<file path="src/rtl/uvmt_st_pkg.sv">
// Shared types and constants for the uvmt_st stream generator slice:
// FSM state encoding, LFSR tap constant and default parameter values.
package uvmt_st_pkg;

    typedef enum logic [1:0] {
        ST_IDLE = 2'd0,
        ST_SEND = 2'd1,
        ST_GAP  = 2'd2
    } tx_state_e;

    localparam int unsigned DEF_DATA_W = 8;
    localparam int unsigned DEF_LEN_W  = 8;
    localparam int unsigned DEF_GAP_W  = 4;

    // Galois LFSR feedback taps for an 8-bit register
    localparam logic [7:0] LFSR_TAPS = 8'hB8;

endpackage

</file>
<file path="src/rtl/uvmt_st_lfsr.sv">
// Galois LFSR next-value function (right-shifting, taps XORed in when the
// bit shifted out is 1). Only instantiated when UVMT_ST_TX_GEN_LFSR_EN is set.
module uvmt_st_lfsr
    import uvmt_st_pkg::*;
#(
    parameter int unsigned       DATA_W = DEF_DATA_W,
    parameter logic [DATA_W-1:0] TAPS   = DATA_W'(LFSR_TAPS)
) (
    input  logic [DATA_W-1:0] cur,
    output logic [DATA_W-1:0] nxt
);

    // One LFSR step
    always_comb begin
        nxt = cur >> 1;
        if (cur[0]) begin
            nxt = nxt ^ TAPS;
        end
    end

endmodule

</file>
<file path="src/rtl/uvmt_st_tx_gen.sv">
// Stream burst generator: accepts a command (length, start value, inter-beat
// gap, mode) and emits cmd_len+1 beats, optionally separated by idle cycles.
// Build option: define UVMT_ST_TX_GEN_LFSR_EN to compile in the LFSR data
// mode; otherwise cmd_mode is ignored and every burst is incrementing.
module uvmt_st_tx_gen
    import uvmt_st_pkg::*;
#(
    parameter int unsigned DATA_W = DEF_DATA_W,
    parameter int unsigned LEN_W  = DEF_LEN_W,
    parameter int unsigned GAP_W  = DEF_GAP_W
) (
    input  logic              clk,
    input  logic              reset_n,
    input  logic              cmd_valid,
    output logic              cmd_ready,
    input  logic [LEN_W-1:0]  cmd_len,
    input  logic [DATA_W-1:0] cmd_start,
    input  logic [GAP_W-1:0]  cmd_gap,
    input  logic              cmd_mode,
    input  logic              abort,
    output logic              enable,
    output logic [DATA_W-1:0] data,
    output logic              busy,
    output logic              done
);

    localparam logic [DATA_W-1:0] DATA_ONE = DATA_W'(1);
    localparam logic [LEN_W:0]    BEAT_ONE = (LEN_W+1)'(1);
    localparam logic [GAP_W-1:0]  GAP_ONE  = GAP_W'(1);

    tx_state_e         state;
    tx_state_e         state_nxt;

    // Extra bit so a 256-beat burst (cmd_len = all ones) fits without wrap
    logic [LEN_W:0]    beats_left;
    logic [GAP_W-1:0]  gap_lat;
    logic [GAP_W-1:0]  gap_cnt;
    logic [DATA_W-1:0] cur_data;
    logic [DATA_W-1:0] nxt_data;
    logic [DATA_W-1:0] seed;
    logic              done_q;

`ifdef UVMT_ST_TX_GEN_LFSR_EN
    logic              mode_q;
    logic [DATA_W-1:0] lfsr_next;

    uvmt_st_lfsr #(
        .DATA_W (DATA_W),
        .TAPS   (DATA_W'(LFSR_TAPS))
    ) u_lfsr (
        .cur (cur_data),
        .nxt (lfsr_next)
    );

    // An all-zero seed would lock the LFSR, so it is replaced by 1
    assign seed     = (cmd_mode && (cmd_start == '0)) ? DATA_ONE : cmd_start;
    assign nxt_data = mode_q ? lfsr_next : (cur_data + DATA_ONE);

    // Burst mode latched with the command
    always_ff @(posedge clk or negedge reset_n) begin
        if (!reset_n) begin
            mode_q <= 1'b0;
        end else if (state == ST_IDLE && cmd_valid) begin
            mode_q <= cmd_mode;
        end
    end
`else
    logic unused_cmd_mode;

    assign unused_cmd_mode = cmd_mode;
    assign seed            = cmd_start;
    assign nxt_data        = cur_data + DATA_ONE;
`endif

    // State register
    always_ff @(posedge clk or negedge reset_n) begin
        if (!reset_n) begin
            state <= ST_IDLE;
        end else begin
            state <= state_nxt;
        end
    end

    // Next-state and stream outputs; ready is also held low during reset
    always_comb begin
        state_nxt = state;
        cmd_ready = 1'b0;
        enable    = 1'b0;
        data      = '0;
        case (state)
            ST_IDLE: begin
                cmd_ready = reset_n;
                if (cmd_valid) begin
                    state_nxt = ST_SEND;
                end
            end
            ST_SEND: begin
                enable = 1'b1;
                data   = cur_data;
                if (abort || beats_left == BEAT_ONE) begin
                    state_nxt = ST_IDLE;
                end else if (gap_lat != '0) begin
                    state_nxt = ST_GAP;
                end
            end
            ST_GAP: begin
                if (abort) begin
                    state_nxt = ST_IDLE;
                end else if (gap_cnt == GAP_ONE) begin
                    state_nxt = ST_SEND;
                end
            end
            default: begin
                state_nxt = ST_IDLE;
            end
        endcase
    end

    // Burst datapath: command latch, beat/gap counters, data sequence, done
    always_ff @(posedge clk or negedge reset_n) begin
        if (!reset_n) begin
            beats_left <= '0;
            gap_lat    <= '0;
            gap_cnt    <= '0;
            cur_data   <= '0;
            done_q     <= 1'b0;
        end else begin
            done_q <= 1'b0;
            case (state)
                ST_IDLE: begin
                    if (cmd_valid) begin
                        cur_data   <= seed;
                        beats_left <= {1'b0, cmd_len} + BEAT_ONE;
                        gap_lat    <= cmd_gap;
                    end
                end
                ST_SEND: begin
                    if (!abort) begin
                        if (beats_left == BEAT_ONE) begin
                            done_q <= 1'b1;
                        end else begin
                            beats_left <= beats_left - BEAT_ONE;
                            cur_data   <= nxt_data;
                            gap_cnt    <= gap_lat;
                        end
                    end
                end
                ST_GAP: begin
                    gap_cnt <= gap_cnt - GAP_ONE;
                end
                default: begin
                end
            endcase
        end
    end

    assign busy = (state != ST_IDLE);
    assign done = done_q;

endmodule

</file>
<file path="config.mk">
export PLATFORM = ihp-sg13g2
export DESIGN_NAME = uvmt_st_tx_gen
export DESIGN_NICKNAME = d
export VERILOG_FILES = /design/src/rtl/uvmt_st_pkg.sv /design/src/rtl/uvmt_st_lfsr.sv /design/src/rtl/uvmt_st_tx_gen.sv
export SDC_FILE = /design/constraint.sdc
export NUM_CORES = 1
export LEC_CHECK = 0
export ABC_CLOCK_PERIOD_IN_PS = 3200
export BUFFER_PORTS_ARGS = -buffer_cell sg13g2_buf_1
export CORE_ASPECT_RATIO = 1.1
export CORE_MARGIN = 20
export CORE_UTILIZATION = 60
export CTS_BUF_LIST = sg13g2_buf_2
export DETAILED_ROUTE_END_ITERATION = 16
export PLACE_DENSITY_LB_ADDON = 0.05
export REMOVE_ABC_BUFFERS = 1
export SLEW_MARGIN = 5
export SYNTH_ARGS = -nofsm -noshare
export SYNTH_HDL_FRONTEND = slang
export SYNTH_SLANG_ARGS = --single-unit
</file>
<file path="constraint.sdc">
create_clock -name clk -period 3.2 [get_ports clk]
set_input_delay 0.32 -clock clk [delete_from_list [all_inputs] [get_ports clk]]
set_output_delay 0.32 -clock clk [all_outputs]
set_load 0.05 [all_outputs]
</file>
==> impl_metrics.toml, run 1 <==
[sta]
drv_slew = 0
setup_violations = 0
slew_headroom_pct = 85.7
period_share_pct = 52.2
tns_ps = 0
hold_viol = 0
worst_pin_slew_ps = 359
fin_ws_ps = 1530
skew_ps = 7.81
rsz0062_at_grt = "no"
whs_ps = 289
fmax_ghz = 0.598
fanout_violations = 0
fin_crit_ps = 1670

[placement]
gp_congestion = 0.528
portBuffers = 35
dp_hpwl_um = 4720
pre_cts_slack_ps = 1580

[power]
ir_drop_mv = 3.13
leakagePower_nw = 104
p_per_area_nw_per_um2 = 458

[global_routing]
grt_use_total_pct = 6.52
antenna_found_initial = 0
gr-total-overflow = 0
grt_start_max_net_pins = 9
grt_pass1_wl_um = 9420
grt_pass1_vias = 1608

[logic_synthesis]
synth_area_leaders = "dfrbpq_1 44%, o21ai_1 8.7%, a21oi_1 5.2%"
ys_top_cells_by_count = "30 x o21ai_1, 28 x dfrbpq_1, 18 x a21oi_1"
yosys_most_used_dff = "dfrbpq_1"
ys_seq_area_share_pct = 44.1
synthDistinctLibCells = 31
synth_top_area_share_pct = 44.1
synth.most_common_cell = "o21ai_1"
syn_area_um2 = 3110
yosysWarnings = 1
synth_area_per_cell_um2 = 15.2
synth-seq-cells = 28
synth_top_cell_by_area = "dfrbpq_1"
synthCells = 205

[floorplanning]
dieArea_um2 = 12600
io_pins = 37
coreArea_um2 = 4900
fp.dieW_um = 109
taps = 0
fp.dieH_um = 116
rows = 19
initial_core_util_pct = 63.6

[drt]
finalWirelength_um = 5820
wl_per_cell_um = 22.9
route.vias.total = 1613
drt_first_pass_iters = 5
drt_iter0_markers = 110
remaining_drc_errors = 0
ant_nets = 0
avgViaCountPerCell = 6.35

[layout]
fin_util_pct = 70.2
antenna_cells = 0
drive_above_1_share_pct = 3.94
fin_nets = 281
area_growth_syn_to_layout_pct = 10.4
nFillCells = 256

[worst_setup_path]
worst-path-max-fanout = 8
cpMaxStageDelayCell = "dfrbpq_1"
critPathArrivalTime_ps = 1350
critPathTopFamily = "buffers and inverters"
max_stage_delay_ps = 240
cp_num_buf_inv = 5
crit_type = "reg2out"
endpoint_kind = "primary output"
cp-start-kind = "flip-flop"
crit_required_ps = 2880
crit_path_start = "state[1]$_DFFE_PN0P_"
crit_chain = "nand2b_1 -> inv_1 -> buf_1 -> buf_1 -> buf_1 -> buf_1"
cpMostUsedCell = "buf_1"
r2r_start = "state[1]$_DFFE_PN0P_"

[run]
maxCapViolCount = 0

[clocking]
cts_setup_buffers = 0
htree_levels = 2
numClockSinks = 28
clkSlewWorstSetupHoldPaths_ps = 80
clkLatencyLatePin_ps = 210
cts_root_buf = "buf_2"
cts_tree = "built"
cts_buffer_depth = 2
numCtsBuffers = 5
cts-resized-gates = 0
ctsHoldBuffers = 0

[status]
status = "finished clean"

[worst_hold_path]
worstHoldPathType = "in2reg"
worstHoldStart = "cmd_gap[3]"
==> layout make-up <==
| type | instances | area [µm²] | area share (%) |
|---|---|---|---|
| multi-input combinational | 153 | 1550 | 45.2 |
| sequential | 28 | 1370 | 39.9 |
| timing repair buffer | 53 | 385 | 11.2 |
| inverter | 15 | 81.6 | 2.38 |
| clock buffer | 5 | 45.4 | 1.32 |
==> per-layer routing <==
layer / wire [µm] / GRT usage (%) / up-vias
Metal5: 0 / 0 / -
Metal4: 108 / 0 / 0
Metal3: 2430 / 9.29 / 30
Metal2: 3290 / 17.9 / 739
Metal1: - / - / 844
==> final timing paths <==
path	end	slack (ps)	depth (start not counted)
max in group asynchronous	gap_lat[0]$_DFFE_PN0P_	2220	3
worst min register to register	beats_left[8]$_DFFE_PN0P_	310	2
min in group asynchronous	beats_left[2]$_DFFE_PN0P_	430	1
worst min-delay path	gap_lat[3]$_DFFE_PN0P_	290	2
worst max-delay path	enable	1530	6
worst max register to register	beats_left[7]$_DFFE_PN0P_	1580	7
==> per-stage QoR <==
step                instances  area [µm²]  total power, W
CTS                       254        3430         0.00158
finish                    254        3430         0.00157
global route              254        3430         0.00167
detailed placement        249        3390         0.00148
floorplan                 196        3000         0.00128
global placement          249        3390         0.00144
==> kinds of logic after synthesis <==
family	after synthesis	share of synthesized area, %
xor gates and xnor gates	5	2.33
muxes	6	3.50
AOI/OAI and AO/OA	68	21.5
DFF	28	44.1
and+or+nand+nor	74	22.5
buffers and inverters	24	6.06
==> sequential cells by signal, indices dropped and copies added (netlist names) <==
signal      count
done            1
gap_cnt         4
gap_lat         4
state           2
beats_left      9
cur_data        8
==> power breakdown <==
group	total, W	internal (W)	switching (W)
clock network	0.0000995	0.0000315	0.0000680
logic	0.000684	0.000244	0.000439
registers	0.000790	0.000696	0.0000944
total	0.00157	0.000972	0.000602
==> cell usage in the layout, fill, tap and decap left out, types with 11 or more instances in the layout <==
| master | Yosys | routed |
|---|---|---|
| a21oi_1 | 18 | 18 |
| a22oi_1 | 11 | 11 |
| and2_1 | 12 | 12 |
| buf_1 | 5 | 53 |
| dfrbpq_1 | 28 | 28 |
| inv_1 | 15 | 15 |
| nand2_1 | 11 | 11 |
| nand3_1 | 12 | 12 |
| nor2_1 | 12 | 12 |
| o21ai_1 | 30 | 30 |
Power figures use the tool's default switching activity.
==> run 2: changes to the inputs <==
--- a/config.mk
+++ b/config.mk
@@ -5,11 +5,11 @@
 export SDC_FILE = /design/constraint.sdc
 export NUM_CORES = 1
 export LEC_CHECK = 0
-export ABC_CLOCK_PERIOD_IN_PS = 3200
+export ABC_CLOCK_PERIOD_IN_PS = 1500
 export BUFFER_PORTS_ARGS = -buffer_cell sg13g2_buf_1
 export CORE_ASPECT_RATIO = 1.1
 export CORE_MARGIN = 20
-export CORE_UTILIZATION = 60
+export CORE_UTILIZATION = 52
 export CTS_BUF_LIST = sg13g2_buf_2
 export DETAILED_ROUTE_END_ITERATION = 16
 export PLACE_DENSITY_LB_ADDON = 0.05
==> constraint.sdc (replaced) <==
create_clock -name clk -period 1.5 [get_ports clk]
set_input_delay 0.15 -clock clk [delete_from_list [all_inputs] [get_ports clk]]
set_output_delay 0.15 -clock clk [all_outputs]
set_load 0.05 [all_outputs]
==> run 2 against run 1 <==
Against the previous run: cell count up 1.2%; critical path depth unchanged; global-route usage down 0.47 points; flip-flop and latch count unchanged; register-to-register slack worse by 1400 ps; final area up 2.7%; first-iteration DRC count down 13%; clock power up 120%; sequential share of layout area down 1.1 points; non-clock buffer count up 3; critical endpoint is now data[0]; largest cell class unchanged; highest routed layer unchanged.
==> impl_metrics.toml, run 2 (same netlist as run 1, synthesis figures left out) <==
[clocking]
ctsHoldBuffers = 0
numClockSinks = 28
numCtsBuffers = 5
cts_tree = "built"
cts_buffer_depth = 2
cts-resized-gates = 0
clkSlewWorstSetupHoldPaths_ps = 80
cts_root_buf = "buf_2"
cts_setup_buffers = 0
htree_levels = 2
clkLatencyLatePin_ps = 210

[layout]
area_growth_syn_to_layout_pct = 13.4
largest_reg_flops = 9
largest_register = "beats_left"
reg.largest.list = "beats_left x9, cur_data x8"
fin_util_pct = 63.6
layout_common_cells = "48 x buf_1, 30 x o21ai_1, 28 x dfrbpq_1"
fin_nets = 284
drive_above_1_share_pct = 7.00
final_common_cell = "buf_1"
antenna_cells = 0

[sta]
hold_viol = 0
fanout_violations = 0
fmax_ghz = 0.742
skew_ps = 3.49
period_share_pct = 89.8
fin_crit_ps = 1350
slew_headroom_pct = 89.6
drv_slew = 0
worst_pin_slew_ps = 262
rsz0062_at_grt = "no"
setup_violations = 0

[drt]
drt_first_pass_iters = 4
ant_nets = 0
avgViaCountPerCell = 6.17
remaining_drc_errors = 0
route.vias.total = 1586
finalWirelength_um = 5760
wl_per_cell_um = 22.4
drt_iter0_markers = 96

[worst_setup_path]
crit_type = "reg2out"
crit_required_ps = 1350
critPathArrivalTime_ps = 1200
worst-path-max-fanout = 8
cpMaxStageDelayCell = "dfrbpq_1"
cpMostUsedCell = "buf_2"
crit_chain = "nand2b_1 -> inv_1 -> buf_2 -> buf_2 -> and2_1 -> buf_8"
endpoint_kind = "primary output"
cp-start-kind = "flip-flop"
max_stage_delay_ps = 250
crit_path_start = "state[1]$_DFFE_PN0P_"
r2r_start = "state[1]$_DFFE_PN0P_"

[power]
ir_drop_mv = 5.78
leakagePower_nw = 144
finalPower_w = 0.00347
p_per_area_nw_per_um2 = 983

[global_routing]
grt_pass1_vias = 1555
grt_start_max_net_pins = 9
gr-total-overflow = 0
antenna_found_initial = 0
grt_use_total_pct = 6.05
grt_pass1_wl_um = 9250

[floorplanning]
rows = 20
dieArea_um2 = 13800
initial_core_util_pct = 56.0
taps = 0
coreArea_um2 = 5550
io_pins = 37
fp.dieH_um = 121
fp.dieW_um = 114

[status]
status = "finished clean"

[worst_hold_path]
worstHoldPathType = "in2reg"
worstHoldStart = "cmd_gap[1]"

[placement]
portBuffers = 35
dp_hpwl_um = 4650
gp_congestion = 0.505

[run]
maxCapViolCount = 0
-- run 2: cell type report --
| class | count | area, µm² |
|---|---|---|
| Clock buffer | 5 | 45.4 |
| Multi-Input combinational cell | 153 | 1550 |
| Sequential cell | 28 | 1370 |
| Timing Repair Buffer | 56 | 479 |
| Fill cell | 300 | 2020 |
| Inverter | 15 | 81.6 |
-- run 2: final timing paths --
kind,end,slack [ps],depth (start not counted)
min in group asynchronous,beats_left[1]$_DFFE_PN0P_,250,1
max in group asynchronous,cur_data[0]$_DFFE_PN0P_,950,2
worst max-delay path,data[0],150,6
worst max register to register,beats_left[7]$_DFFE_PN0P_,190,7
worst min-delay path,gap_lat[1]$_DFFE_PN0P_,120,2
worst min register to register,cur_data[7]$_DFFE_PN0P_,320,2
-- run 2: per-stage QoR --
stage	worst slack, ps	hold slack, ps	cell area, µm²	setup TNS (ps)	std cells
floorplan	-987	247	3000	-18340	196
global route	27.1	101	3530	0	257
global placement	225	284	3480	0	252
finish	152	120	3530	0	257
CTS	44.5	108	3520	0	257
detailed placement	213	290	3480	0	252
-- run 2: report_power, final --
group,switching (W),total (W),internal [W]
logic,0.000942,0.00157,0.000623
clock network,0.000147,0.000214,0.0000673
registers,0.000204,0.00169,0.00148
-- run 2: critical path, delay by kind of cell (launching register included) --
family	cells	cell delay, ps
and+or+nand+nor	2	250
buffers and inverters	4	480
DFF	1	250
-- run 2: metal layers --
metal	vias up	track usage, %	part of all wire (%)	routed length (µm)
Metal3	22	8.39	40	2290
Metal1	846	-	-	-
Metal5	-	0	0	0
Metal4	0	0	1.4	82
Metal2	718	16.9	59	3390
==> run 3: changes to the inputs <==
--- a/config.mk
+++ b/config.mk
@@ -12,6 +12,7 @@
 export CORE_UTILIZATION = 52
 export CTS_BUF_LIST = sg13g2_buf_2
 export DETAILED_ROUTE_END_ITERATION = 16
+export GPL_TIMING_DRIVEN = 0
 export PLACE_DENSITY_LB_ADDON = 0.05
 export REMOVE_ABC_BUFFERS = 1
 export SLEW_MARGIN = 5
==> run 3 against run 2 <==
Against the previous run: die area unchanged; sequential share of layout area down 1.3 points; highest routed layer is now Metal5; combinational power up 11%.
==> impl_metrics.toml, run 3 (same netlist as run 1, synthesis figures left out) <==
[layout]
layout_common_cells = "43 x buf_1, 30 x o21ai_1, 26 x dfrbpq_1"
largest_reg_flops = 9
antenna_cells = 0
final_common_cell = "buf_1"
fin_cells = 264
drive_above_1_share_pct = 12.5
reg.largest.list = "beats_left x9, cur_data x8"
fin_nets = 291
largest_register = "beats_left"
area_growth_syn_to_layout_pct = 17.5

[clocking]
cts_tree = "built"
cts_buffer_depth = 2
clkLatencyLatePin_ps = 200
clkSlewWorstSetupHoldPaths_ps = 80
cts_root_buf = "buf_2"
numClockSinks = 28
numCtsBuffers = 5
ctsHoldBuffers = 0
htree_levels = 2

[placement]
dp_cells = 254
dp_hpwl_um = 4900
portBuffers = 35
gp_congestion = 0.502

[worst_setup_path]
crit_chain = "nand2b_1 -> buf_4 -> buf_4 -> inv_2 -> buf_4 -> buf_4 -> and2_1 -> buf_4"
critPathTopFamily = "buffers and inverters"
max_stage_delay_ps = 220
cpMostUsedCell = "buf_4"
endpoint_kind = "primary output"
cp-start-kind = "flip-flop"
critPathArrivalTime_ps = 1230
crit_type = "reg2out"
crit_required_ps = 1350
worst-path-max-fanout = 8
cpMaxStageDelayCell = "dfrbpq_2"
cp_num_buf_inv = 6

[sta]
period_share_pct = 91.8
worst_pin_slew_ps = 262
hold_viol = 0
tns_ps = 0
drv_slew = 0
slew_headroom_pct = 89.6
setup_violations = 0
fanout_violations = 0
fin_crit_ps = 1380
skew_ps = 7.84
whs_ps = 127
fmax_ghz = 0.726

[global_routing]
grt_use_total_pct = 6.40
grt_start_max_net_pins = 9
gr-total-overflow = 0
grt_pass1_wl_um = 9850
antenna_found_initial = 0
grt_pass1_vias = 1660

[floorplanning]
dieArea_um2 = 13800
taps = 0
initial_core_util_pct = 56.0
io_pins = 37
fp.dieH_um = 121
fp.dieW_um = 114
coreArea_um2 = 5550
rows = 20

[worst_hold_path]
worstHoldPathType = "in2reg"

[drt]
route.vias.total = 1644
metal2_length_um = 3520
wl_per_cell_um = 23.5
remaining_drc_errors = 0
finalWirelength_um = 6200
ant_nets = 0
drt_iter0_markers = 106
wl_metal3_um = 2430
drt_first_pass_iters = 4
top_layer_used = "Metal5"
avgViaCountPerCell = 6.23
wl_metal4_um = 235

[power]
intPower_w = 0.00230
finalPower_w = 0.00363
p_per_area_nw_per_um2 = 993
switchingPower_w = 0.00133
p_comb_share_pct = 47.8
leakagePower_nw = 137
p_clk_share_pct = 6.0
ir_drop_mv = 7.84
power_frac_seq_pct = 46.2
p_sw_share_pct = 36.7

[run]
maxCapViolCount = 0

[status]
status = "finished clean"
## run 3: cell count changes in the layout (fill, tap and decap cells not counted), moves of 2 or more
cell / before / now
dfrbpq_2: 0 / 2
dfrbpq_1: 28 / 26
buf_2: 9 / 12
buf_4: 0 / 9
buf_1: 48 / 43
## run 3: worst reg2reg max path: stages, from the launching register on
cell and delay [ps]:
dfrbpq_2 220, nand2b_1 100, buf_4 110, buf_4 100, inv_2 50, buf_8 70
nand2b_2 50, buf_4 80, nor2_2 70, buf_2 140, mux2_1 180, a21o_1 120
## run 3: power groups by stage
stage	logic [W]	registers [W]	clock network, W
6_report	0.00174	0.00168	0.000217
2_1_floorplan	0.00109	0.00165	0
3_5_place_dp	0.00149	0.00170	0
5_1_grt	0.00190	0.00171	0.000249
3_3_place_gp	0.00133	0.00170	0
4_1_cts	0.00158	0.00168	0.000224
## run 3: path summary, 6_finish.rpt
kind                                             endpoint  slack, ps  cells past startpoint                       from
min in group asynchronous            state[1]$_DFFE_PN0P_        230                      2                    reset_n
max in group asynchronous          gap_cnt[0]$_DFFE_PN0P_        720                      4                    reset_n
worst max-delay path                              data[2]        120                      8       state[1]$_DFFE_PN0P_
worst min register to register  beats_left[8]$_DFFE_PN0P_        320                      2  beats_left[8]$_DFFE_PN0P_
worst max register to register     gap_cnt[2]$_DFFE_PN0P_        130                     11       state[1]$_DFFE_PN0P_
worst min-delay path               gap_lat[3]$_DFFE_PN0P_        130                      2                 cmd_gap[3]
## run 3: cell type report
cell class | instances | area [µm²]
fill | 294 | 1900
clock buffer | 5 | 45.4
multi-input combinational | 153 | 1550
inverter | 15 | 83.5
sequential | 28 | 1380
timing repair buffer | 63 | 601
## run 3: stage by stage
stage	area (µm²)	util (%)	setup slack, ps
2_1_floorplan	3000	-	-987
3_3_place_gp	3260	58.7	-1560
3_5_place_dp	3430	61.7	-313
4_1_cts	3540	63.8	12.0
5_1_grt	3660	65.8	-0.952
6_report	3660	65.8	122
## run 3: repair_timing
item | 4_1_cts | 5_1_grt
setup endpoints to repair | 28 | 20
setup buffers | 2 | 3
gates resized for setup | 20 | 16
pin swaps | 0 | 0
## run 3: routing by layer
metal,GRT usage (%),up-vias
Metal1,-,865
Metal5,0,-
Metal2,17.7,732
Metal3,8.98,44
Metal4,0,3
